==> src/rtl/craft_round_constants.sv <==
// CRAFT round-constant generator: two free-running LFSRs (periods 15 and 7)
// packed into an 8-bit constant, advanced once per round by ce.
module craft_round_constants (
    input  logic       clk,
    input  logic       rst,
    input  logic       ce,
    output logic [7:0] rc
);

    logic [3:0] a;
    logic [2:0] b;

    always_ff @(posedge clk or negedge rst) begin
        if (!rst) begin
            a <= 4'b0001;
            b <= 3'b001;
        end else if (ce) begin
            a <= {a[1] ^ a[0], a[3], a[2], a[1]};
            b <= {b[1] ^ b[0], b[2], b[1]};
        end
    end

    // Bit 3 is a constant zero so rc comes straight off the flops.
    assign rc = {a, 1'b0, b};

endmodule

==> config.mk <==
export PLATFORM = asap7
export DESIGN_NAME = craft_round_constants
export DESIGN_NICKNAME = d
export VERILOG_FILES = /design/src/rtl/craft_round_constants.sv
export SDC_FILE = /design/constraint.sdc
export NUM_CORES = 1
export LEC_CHECK = 0
export ABC_AREA = 0
export ABC_CLOCK_PERIOD_IN_PS = 260
export BUFFER_PORTS_ARGS = -buffer_cell BUFx2_ASAP7_75t_R
export CAP_MARGIN = 10
export CELL_PAD_IN_SITES_DETAIL_PLACEMENT = 1
export CELL_PAD_IN_SITES_GLOBAL_PLACEMENT = 1
export CORE_AREA = 1.5 1.5 5.6 5.8
export CORNER = BC
export DETAILED_ROUTE_END_ITERATION = 7
export DIE_AREA = 0 0 7.1 7.3
export GPL_ROUTABILITY_DRIVEN = 0
export PLACE_DENSITY = 0.66
export SLEW_MARGIN = 40
export SYNTH_ARGS = -nofsm -noshare
export SYNTH_HDL_FRONTEND = slang
export SYNTH_SLANG_ARGS = --single-unit
==> constraint.sdc <==
# times in ps, capacitances in fF
create_clock -name clk -period 260 [get_ports clk]
set_input_delay 13 -clock clk [delete_from_list [all_inputs] [get_ports clk]]
set_output_delay 13 -clock clk [all_outputs]
set_load 2 [all_outputs]
==> key figures, run 1 <==
Worst hold path
  • HP Class: primary input to async pin

Pwr
  • P_sw: 58.6 uW
  • Sw Ratio: 30.1%
  • Pwr dens: 27500 nW/um^2
  • Share of power burned in registers: 35.2%
  • Static Leak: 0.00323 uW
  • Worst vdd ir: 4300 uV
  • Int Pwr: 136 uW
  • Power share of the clock group: 30.2%
  • Comb pwr share: 34.6%
  • Total Power: 195 uW

Clock tree
  • Post-CTS setup buffer count: 0
  • CTS Buf Count: 3
  • Clk slew on worst S/H paths: 13 ps
  • Max clock buf depth: 2
  • CTS tree: done
  • Clk Tree Root Cell: BUFx2
  • Clock sink count: 7
  • Max H-tree Level: 1
  • Worst-skew pair later-pin latency: 28 ps
  • # resized after CTS: 0
  • Cts hold-fix bufs: 2

Die
  • IO Pins: 11
  • Initial core utilization: 30.8%
  • Core area: 16.4 um^2
  • Die Span Y: 7.30 um
  • Row count: 15
  • Die W: 7.10 um
  • Die area: 51.8 um^2

Synth
  • Ys async rst share: 100%
  • Sequential fraction of the synthesis area: 52.4%
  • Post-synthesis cell count: 35
  • Yosys top cell area share: 52.4%
  • Yosys top cell by area: DFFASRHQNx1
  • Cell variety after synth: 9
  • Mapped cell area: 5.06 um^2
  • Syn Area/Cell: 0.145 um^2
  • Primary FF master, synth: DFFASRHQNx1
  • Number of synthesized register bits: 7
  • Syn. warnings: 1
  • Post-synth top cells: DFFASRHQNx1, INVx1, NAND2x1, OA21x2
  • Largest cells by area after synthesis: DFFASRHQNx1, OA21x2, NAND2x1

Finish
  • Diode count: 0
  • Non-filler cells, final: 83
  • Layout area overhead: 40.1%
  • Total Nets Final: 57
  • Layout cell share with drive strength beyond 1: 45.3%

Critical path
  • CP bufs+invs: 2
  • Crit Path Max Fanout: 3
  • Setup crit start kind: flip-flop
  • CP max-delay cell: DFFASRHQNx1
  • Crit path cell chain: INVx1 -> BUFx2
  • Crit Path Class: flip-flop to output pin
  • Worst Path Arrival: 109 ps
  • Crit-path max cell delay: 51 ps
  • Critical path's top delay family: flip-flops
  • Critical path endpoint category: output pin
  • Critical Path RT: 247 ps

Timing
  • Highest clock rate: 8180 MHz
  • Min cycle time layout: 122 ps
  • Relative slew slack: 85.7%
  • Worst-Margin Slew: 45.9 ps
  • Final Max Slew Viols: 0
  • Final Hold Viols: 0
  • # setup viols final: 0
  • Final worst-path cycle share: 47.0%
  • Final setup skew: 1.63 ps
  • Final setup TNS: 0 ps
  • RSZ-0062 raised after global routing: false

Drt
  • Drt pass-1 iters: 2
  • Vias: 329
  • Initial DRC Count: 4
  • Vias per cell: 3.96
  • Antenna viol nets, final: 0
  • Post-route DRC: 0
  • Per-cell routed wire length: 1.14 um
  • Total Wirelength: 95 um

Global routing
  • Total track usage: 2.64%
  • GR Overflow Total: 0
  • First-pass GRT wire length: 159 um
  • Vias in the first global route: 369
  • Largest net degree at the start of global routing: 15

Placement
  • Placed Cells: 77
  • IO buf count: 9
  • Dpl hpwl: 70.9 um

Outcome
  • Status: finished, final reports clean

Run
  • Max-cap viol count: 0
-- power groups by stage --
stage | combinational [uW] | clock (uW) | sequential, uW
global placement | 67.2 | 0 | 69.2
detailed placement | 67.6 | 0 | 69.5
CTS | 68.6 | 59.3 | 68.7
finish | 67.3 | 58.7 | 68.5
global route | 71.3 | 60.5 | 69.3
floorplan | 50.5 | 0 | 68.3
-- layout make-up --
type	count	area, um^2
Multi-Input combinational cell	16	1.65
Fill cell	119	9.32
Clock buffer	4	0.452
Inverter	7	0.306
Timing Repair Buffer	11	0.802
Tap cell	30	0.875
Tie cell	8	0.350
Sequential cell	7	2.65
-- path summary, 6_finish.rpt --
check	from	end	slack (ps)	depth (start not counted)
setup reg to reg	a[1]$_DFFE_PN0P_	a[3]$_DFFE_PN0P_	144	3
hold reg to reg	a[3]$_DFFE_PN0P_	a[2]$_DFFE_PN0P_	49	2
max in group asynchronous	rst	a[0]$_DFFE_PN1P_	235	3
hold / removal	rst	a[3]$_DFFE_PN0P_	3	3
setup / recovery	a[1]$_DFFE_PN0P_	rc[5]	138	2
min in group clk	ce	a[3]$_DFFE_PN0P_	13	3
-- worst register-to-register path, stage by stage (launching register included) --
cell         delay (ps)
DFFASRHQNx1          51
XNOR2x2              29
NAND2x1               7
OA21x2               17
-- cells by family after synthesis --
kind of cell / share of synthesized area (%)
xor gates and xnor gates: 6.34
other: 1.73
buffers and inverters: 13.3
and+or+nand+nor: 12.1
AOI/OAI and AO/OA: 14.1
DFF: 52.4
-- state kept, by name, indices dropped and copies added (netlist names) --
signal	count
a	4
b	3
-- routing by layer --
| metal | GRT usage [%] | vias up | wire length [um] |
|---|---|---|---|
| M1 | - | 127 | - |
| M2 | 4.38 | 174 | 36 |
| M3 | 4.92 | 14 | 44 |
| M4 | 1.38 | 14 | 5 |
| M5 | 2.46 | 0 | 10 |
| M6 | 0 | 0 | 0 |
| M7 | 0 | - | 0 |
-- cell usage in the layout, fill, tap and decap left out --
master and count:
TIELOx1 1, NAND2x1 7, OA21x2 7, BUFx12 1, TIEHIx1 7, BUFx2 14
INVx1 7, DFFASRHQNx1 7, XNOR2x2 2
-- metrics by stage --
| step | area, um^2 | worst slack [ps] | hold slack, ps | utilization, % |
|---|---|---|---|---|
| 2_1_floorplan | 5.32 | 151 | -12.8 | - |
| 3_3_place_gp | 6.49 | 147 | 18.1 | 39.6 |
| 3_5_place_dp | 6.49 | 145 | 17.8 | 39.6 |
| 4_1_cts | 7.09 | 137 | 2.73 | 43.2 |
| 5_1_grt | 7.09 | 134 | 3.21 | 43.2 |
| 6_report | 7.09 | 138 | 3.05 | 43.2 |
Note: power is estimated with default switching activity, not from simulation.
==> run 2: changes to the inputs <==
- ABC_CLOCK_PERIOD_IN_PS: 260 -> 120
- clock period: 260 -> 120 ps (I/O delays scaled with it)
==> key figures, run 2 (synthesis gave the netlist of run 1 again) <==
Drt
  • M3 routed WL: 45 um (was 44 um)
  • Vias per cell: 3.97 (was 3.96)
  • Vias: 345 (was 329)
  • Per-cell routed wire length: 1.13 um (was 1.14 um)
  • Post-route DRC: 0 (unchanged)
  • Total Wirelength: 98 um (was 95 um)
  • Drt pass-1 iters: 2 (unchanged)
  • M4 routed WL: 7 um (was 5 um)
  • M2 WL: 32 um (was 36 um)
  • Antenna viol nets, final: 0 (unchanged)
  • Initial DRC Count: 5 (was 4)

Finish
  • Max reg flops: 4 (unchanged)
  • Total Nets Final: 61 (was 57)
  • Non-filler cells, final: 87 (was 83)
  • Layout cell share with drive strength beyond 1: 50.9% (was 45.3%)
  • Commonest non-fill, non-tap cell in the layout: BUFx2 (unchanged)
  • Largest register by flop count: a (unchanged)
  • Layout area overhead: 44.1% (was 40.1%)
  • Diode count: 0 (unchanged)
  • Largest registers: a: 4 flops, b: 3 flops (unchanged)
  • Most frequent cells in the layout: BUFx2, NAND2x1, OA21x2, DFFASRHQNx1, TIEHIx1

Timing
  • Min cycle time layout: 119 ps
  • Worst-Margin Slew: 45.9 ps (about the same)
  • Highest clock rate: 8380 MHz
  • Final setup TNS: 0 ps (unchanged)
  • RSZ-0062 raised after global routing: true (was false)
  • Final worst-path cycle share: 99.4%
  • Final Hold Viols: 0 (unchanged)
  • Final setup skew: 1.17 ps (was 1.63 ps)
  • Min Hold Slack: 6.22 ps (was 3.05 ps)
  • Final Max Slew Viols: 0 (unchanged)
  • # setup viols final: 0 (unchanged)
  • Relative slew slack: 85.7% (about the same)

Pwr
  • Worst vdd ir: 8010 uV (was 4300 uV)
  • Static Leak: 0.00333 uW (was 0.00323 uW)
  • Pwr dens: 54500 nW/um^2 (was 27500 nW/um^2)

Die
  • Core area: 16.4 um^2 (unchanged)
  • Die Span Y: 7.30 um (unchanged)
  • IO Pins: 11 (unchanged)
  • Initial core utilization: 30.8% (unchanged)
  • Row count: 15 (unchanged)
  • Die area: 51.8 um^2 (unchanged)
  • Die W: 7.10 um (unchanged)

Critical path
  • Worst Reg-to-Reg Cells: 4 (was 3)
  • Worst Path Arrival: 135 ps (was 109 ps)
  • Crit Path Class: flip-flop to flip-flop (was flip-flop to output pin)
  • CP startpoint: b[1]$_DFFE_PN0P_ (was a[1]$_DFFE_PN0P_)
  • Crit Path Max Fanout: 2 (was 3)
  • Critical path endpoint category: flip-flop (was output pin)
  • Crit Reg-Reg Endpoint: b[2]$_DFFE_PN0P_ (was a[3]$_DFFE_PN0P_)
  • FF-to-FF setup slack: 0.7 ps (was 144 ps)
  • Critical Path RT: 136 ps (was 247 ps)
  • Setup crit start kind: flip-flop (unchanged)
  • CP Capture Point: b[2]$_DFFE_PN0P_ (was rc[5])
  • Reg2reg start: b[1]$_DFFE_PN0P_ (was a[1]$_DFFE_PN0P_)

Clock tree
  • Max clock buf depth: 2 (unchanged)
  • CTS Buf Count: 3 (unchanged)
  • Worst-skew pair later-pin latency: 28 ps (about the same)
  • Clk Tree Root Cell: BUFx2 (unchanged)
  • Max H-tree Level: 1 (unchanged)
  • CTS tree: done (unchanged)
  • Clk slew on worst S/H paths: 11 ps (was 13 ps)
  • Clock sink count: 7 (unchanged)

Run
  • Max-cap viol count: 0 (unchanged)

Global routing
  • GR Overflow Total: 0 (unchanged)
  • Total track usage: 2.96% (was 2.64%)
  • Largest net degree at the start of global routing: 15 (unchanged)
  • Vias in the first global route: 389 (was 369)
  • First-pass GRT wire length: 163 um (was 159 um)

Worst hold path
  • HP Class: primary input to flip-flop (was primary input to async pin)

Placement
  • IO buf count: 9 (unchanged)
  • Placed Cells: 79 (was 77)
  • Dpl hpwl: 73.4 um (was 70.9 um)

Outcome
  • Status: finished, final reports clean (unchanged)
run 2: cell count changes in the layout (fill, tap and decap cells not counted):
cell and change:
BUFx3 +4, BUFx12 -1, BUFx2 +1, INVx1 -1, INVx2 +1
run 2: worst min path at each step:
stage | startpoint | to | cells past startpoint
2_1_floorplan | rst | a[0]$_DFFE_PN1P_ | 0
4_1_cts | ce | b[2]$_DFFE_PN0P_ | 3
6_report | ce | b[2]$_DFFE_PN0P_ | 3
5_1_grt | ce | b[2]$_DFFE_PN0P_ | 3
3_5_place_dp | rst | b[0]$_DFFE_PN1P_ | 1
3_3_place_gp | rst | b[0]$_DFFE_PN1P_ | 1
run 2: power by group:
part / switching (uW) / internal, uW
registers: 22.2 / 125
logic: 72.5 / 99.8
clock network: 33.8 / 43.9
run 2: per-layer routing:
layer / vias up / global-route usage [%] / part of all wire [%]
M5: 0 / 3.73 / 12
M6: 0 / 0 / 0
M2: 176 / 4.03 / 33
M4: 12 / 2.27 / 7.1
M3: 22 / 5.04 / 46
M7: - / 0 / 0
M1: 135 / - / -
run 2: per-stage QoR:
| stage | total power (uW) | area [um^2] | util (%) | setup slack (ps) |
|---|---|---|---|---|
| after detailed placement | 309 | 6.66 | 40.6 | 11.5 |
| after global placement | 307 | 6.66 | 40.6 | 12.4 |
| after CTS | 393 | 7.19 | 43.8 | 0.520 |
| after global routing | 414 | 7.29 | 44.4 | -1.39 |
| after floorplan | 257 | 5.32 | - | 10.6 |
| final | 397 | 7.29 | 44.4 | 0.668 |
run 2: worst max-delay path, cell delays in order (launching register included):
cell         delay (ps)
DFFASRHQNx1          43
BUFx3                15
XNOR2x2              24
NAND2x1               7
OA21x2               17
run 2: repair_timing:
item,CTS,global route
setup endpoints to repair,2,2
pin swaps,0,0
endpoints found under the hold margin,7,0
setup buffers,1,1
resized for setup,1,1
hold buffers,3,0
run 2: area by class of cell:
| type | instances | area (um^2) |
|---|---|---|
| Clock buffer | 4 | 0.292 |
| Tap cell | 30 | 0.875 |
| Inverter | 7 | 0.321 |
| Fill cell | 132 | 9.11 |
| Timing Repair Buffer | 15 | 1.15 |
| Sequential cell | 7 | 2.65 |
| Multi-Input combinational cell | 16 | 1.65 |
| Tie cell | 8 | 0.350 |
==> run 3: changes to the inputs <==
- BUFFER_PORTS_ARGS: -buffer_cell BUFx2_ASAP7_75t_R -> -buffer_cell BUFx4_ASAP7_75t_R
- HOLD_SLACK_MARGIN: not set -> 10.0
- SETUP_SLACK_MARGIN: not set -> 15.0
==> key figures, run 3 (synthesis gave the netlist of run 1 again) <==
Global routing
  • GR Overflow Total: 0 (unchanged)
  • Total track usage: 2.75% (was 2.96%)
  • Largest net degree at the start of global routing: 15 (unchanged)
  • First-pass GRT wire length: 171 um (was 163 um)
  • Vias in the first global route: 409 (was 389)

Finish
  • Largest registers: a: 4 flops, b: 3 flops (unchanged)
  • Fin util: 52.6% (was 44.4%)
  • Fill cells: 135 (was 132)
  • Max reg flops: 4 (unchanged)
  • Layout area overhead: 70.6% (was 44.1%)
  • Layout cell share with drive strength beyond 1: 59.7% (was 50.9%)
  • Commonest non-fill, non-tap cell in the layout: BUFx3 (was BUFx2)
  • Largest register by flop count: a (unchanged)
  • Diode count: 0 (unchanged)
  • Total Nets Final: 71 (was 61)
  • Most frequent cells in the layout: BUFx3, BUFx2 (was BUFx2, NAND2x1, OA21x2, DFFASRHQNx1, TIEHIx1)

Critical path
  • Crit-path max cell delay: 44 ps (was 43 ps)
  • Crit Path Max Fanout: 2 (unchanged)
  • FF-to-FF setup slack: 0.3 ps (was 0.7 ps)
  • CP max-delay cell: DFFASRHQNx1 (unchanged)
  • Worst Path Arrival: 135 ps (about the same)
  • Worst Reg-to-Reg Cells: 4 (unchanged)
  • Critical path endpoint category: flip-flop (unchanged)
  • Critical Path RT: 136 ps (about the same)
  • Setup crit start kind: flip-flop (unchanged)
  • Reg2reg start: a[1]$_DFFE_PN0P_ (was b[1]$_DFFE_PN0P_)
  • Crit Reg-Reg Endpoint: a[3]$_DFFE_PN0P_ (was b[2]$_DFFE_PN0P_)
  • Crit path cell chain: BUFx3 -> XNOR2x2 -> NAND2x1 -> OA21x2 (unchanged)
  • Crit Path Class: flip-flop to flip-flop (unchanged)

Pwr
  • Share of power burned in registers: 29.3% (was 37.0%)
  • Pwr dens: 56300 nW/um^2 (was 54500 nW/um^2)
  • Sw Ratio: 30.2% (was 32.4%)
  • P_sw: 147 uW (was 128 uW)
  • Comb pwr share: 54.6% (was 43.4%)
  • Total Power: 486 uW (was 397 uW)
  • Worst vdd ir: 9990 uV (was 8010 uV)
  • Int Pwr: 339 uW (was 268 uW)
  • Power share of the clock group: 16.1% (was 19.6%)
  • Static Leak: 0.00461 uW (was 0.00333 uW)

Drt
  • Post-route DRC: 0 (unchanged)
  • Drt pass-1 iters: 2 (unchanged)
  • Antenna viol nets, final: 0 (unchanged)
  • Vias per cell: 4.03 (was 3.97)
  • Total Wirelength: 104 um (was 98 um)
  • Initial DRC Count: 1 (was 5)
  • Vias: 391 (was 345)
  • Per-cell routed wire length: 1.07 um (was 1.13 um)

Clock tree
  • Clk Tree Root Cell: BUFx2 (unchanged)
  • Max clock buf depth: 2 (unchanged)
  • CTS tree: done (unchanged)
  • Clock sink count: 7 (unchanged)
  • Worst-skew pair later-pin latency: 28 ps (about the same)
  • Max H-tree Level: 1 (unchanged)
  • CTS Buf Count: 3 (unchanged)
  • Clk slew on worst S/H paths: 12 ps (was 11 ps)

Die
  • Initial core utilization: 30.8% (unchanged)
  • Die Span Y: 7.30 um (unchanged)
  • Die area: 51.8 um^2 (unchanged)
  • Row count: 15 (unchanged)
  • Die W: 7.10 um (unchanged)
  • IO Pins: 11 (unchanged)
  • Core area: 16.4 um^2 (unchanged)

Placement
  • Dpl hpwl: 69.4 um (was 73.4 um)
  • IO buf count: 9 (unchanged)
  • Setup slack at placement: 12.1 ps (was 11.5 ps)

Run
  • Max-cap viol count: 0 (unchanged)

Timing
  • Final Max Slew Viols: 0 (unchanged)
  • Relative slew slack: 91.3% (was 85.7%)
  • RSZ-0062 raised after global routing: true (unchanged)
  • Final setup skew: 0.163 ps (was 1.17 ps)
  • Final worst-path cycle share: 99.7% (was 99.4%)
  • Final Hold Viols: 0 (unchanged)
  • # setup viols final: 0 (unchanged)
  • Worst-Margin Slew: 27.9 ps (was 45.9 ps)
  • Highest clock rate: 8360 MHz (was 8380 MHz)
  • Setup ws final: 0.334 ps (was 0.668 ps)
  • Min Hold Slack: 13.2 ps (was 6.22 ps)
  • Min cycle time layout: 120 ps (was 119 ps)

Outcome
  • Status: finished, final reports clean (unchanged)

Worst hold path
  • HP Class: primary input to async pin (was primary input to flip-flop)
run 3: changes by cell type in the layout (fill, tap and decap cells not counted), sizes merged:
cell,before,now
BUF,19,29
run 3: power by group through the flow:
stage	clock network [uW]	logic, uW	registers [uW]
3_3_place_gp	0	178	147
3_5_place_dp	0	179	147
5_1_grt	81.6	275	145
2_1_floorplan	0	109	148
4_1_cts	78.7	257	142
6_report	78.2	265	142
run 3: stage by stage:
stage | area [um^2] | TNS, ps | std cells
2_1_floorplan | 5.32 | 0 | 41
3_3_place_gp | 6.93 | 0 | 79
3_5_place_dp | 6.93 | 0 | 79
4_1_cts | 8.53 | 0 | 97
5_1_grt | 8.63 | -2.97 | 97
6_report | 8.63 | 0 | 97
run 3: cell type report:
class                      count  area (um^2)  share of cell area [%]
clock buffer                   4        0.292                    3.38
sequential                     7         2.65                    30.7
tap                           30        0.875                    10.1
inverter                       7        0.335                    3.89
multi-input combinational     16         1.65                    19.1
timing repair buffer          25         2.48                    28.7
tie                            8        0.350                    4.05
run 3: how the worst max path moves through the flow:
stage | startpoint | end | slack [ps]
finish | a[1]$_DFFE_PN0P_ | a[3]$_DFFE_PN0P_ | 0.3
global placement | b[1]$_DFFE_PN0P_ | b[2]$_DFFE_PN0P_ | 13
detailed placement | b[0]$_DFFE_PN1P_ | b[2]$_DFFE_PN0P_ | 12
CTS | a[1]$_DFFE_PN0P_ | a[3]$_DFFE_PN0P_ | 1
global route | a[1]$_DFFE_PN0P_ | a[3]$_DFFE_PN0P_ | -3
floorplan | a[1]$_DFFE_PN0P_ | a[3]$_DFFE_PN0P_ | 11
run 3: worst max-delay path, delay by kind of cell (launching register included):
| kind | cells | cell delay (ps) |
|---|---|---|
| flip-flops | 1 | 44 |
| XOR/XNOR | 1 | 24 |
| AO/OA/AOI/OAI | 1 | 17 |
| buffers and inverters | 1 | 16 |
| AND/OR/NAND/NOR | 1 | 7 |
run 3: timing repair:
action / in CTS / in global routing
hold buffers: 4 / 0
gates cloned: 0 / 0
gates resized for setup: 9 / 3
setup buffers: 10 / 0
pin swaps: 2 / 1
endpoints found under the hold margin: 14 / 0
endpoints found under the setup margin: 9 / 11
run 3: per-layer routing:
layer	vias to the layer above	share of wire (%)	routed length, um	GRT usage [%]
M7	-	0	0	0
M6	0	0	0	0
M5	0	9.6	10	2.37
M4	12	5.8	6	1.70
M3	17	47	49	4.73
M2	207	37	38	4.95
M1	155	-	-	-
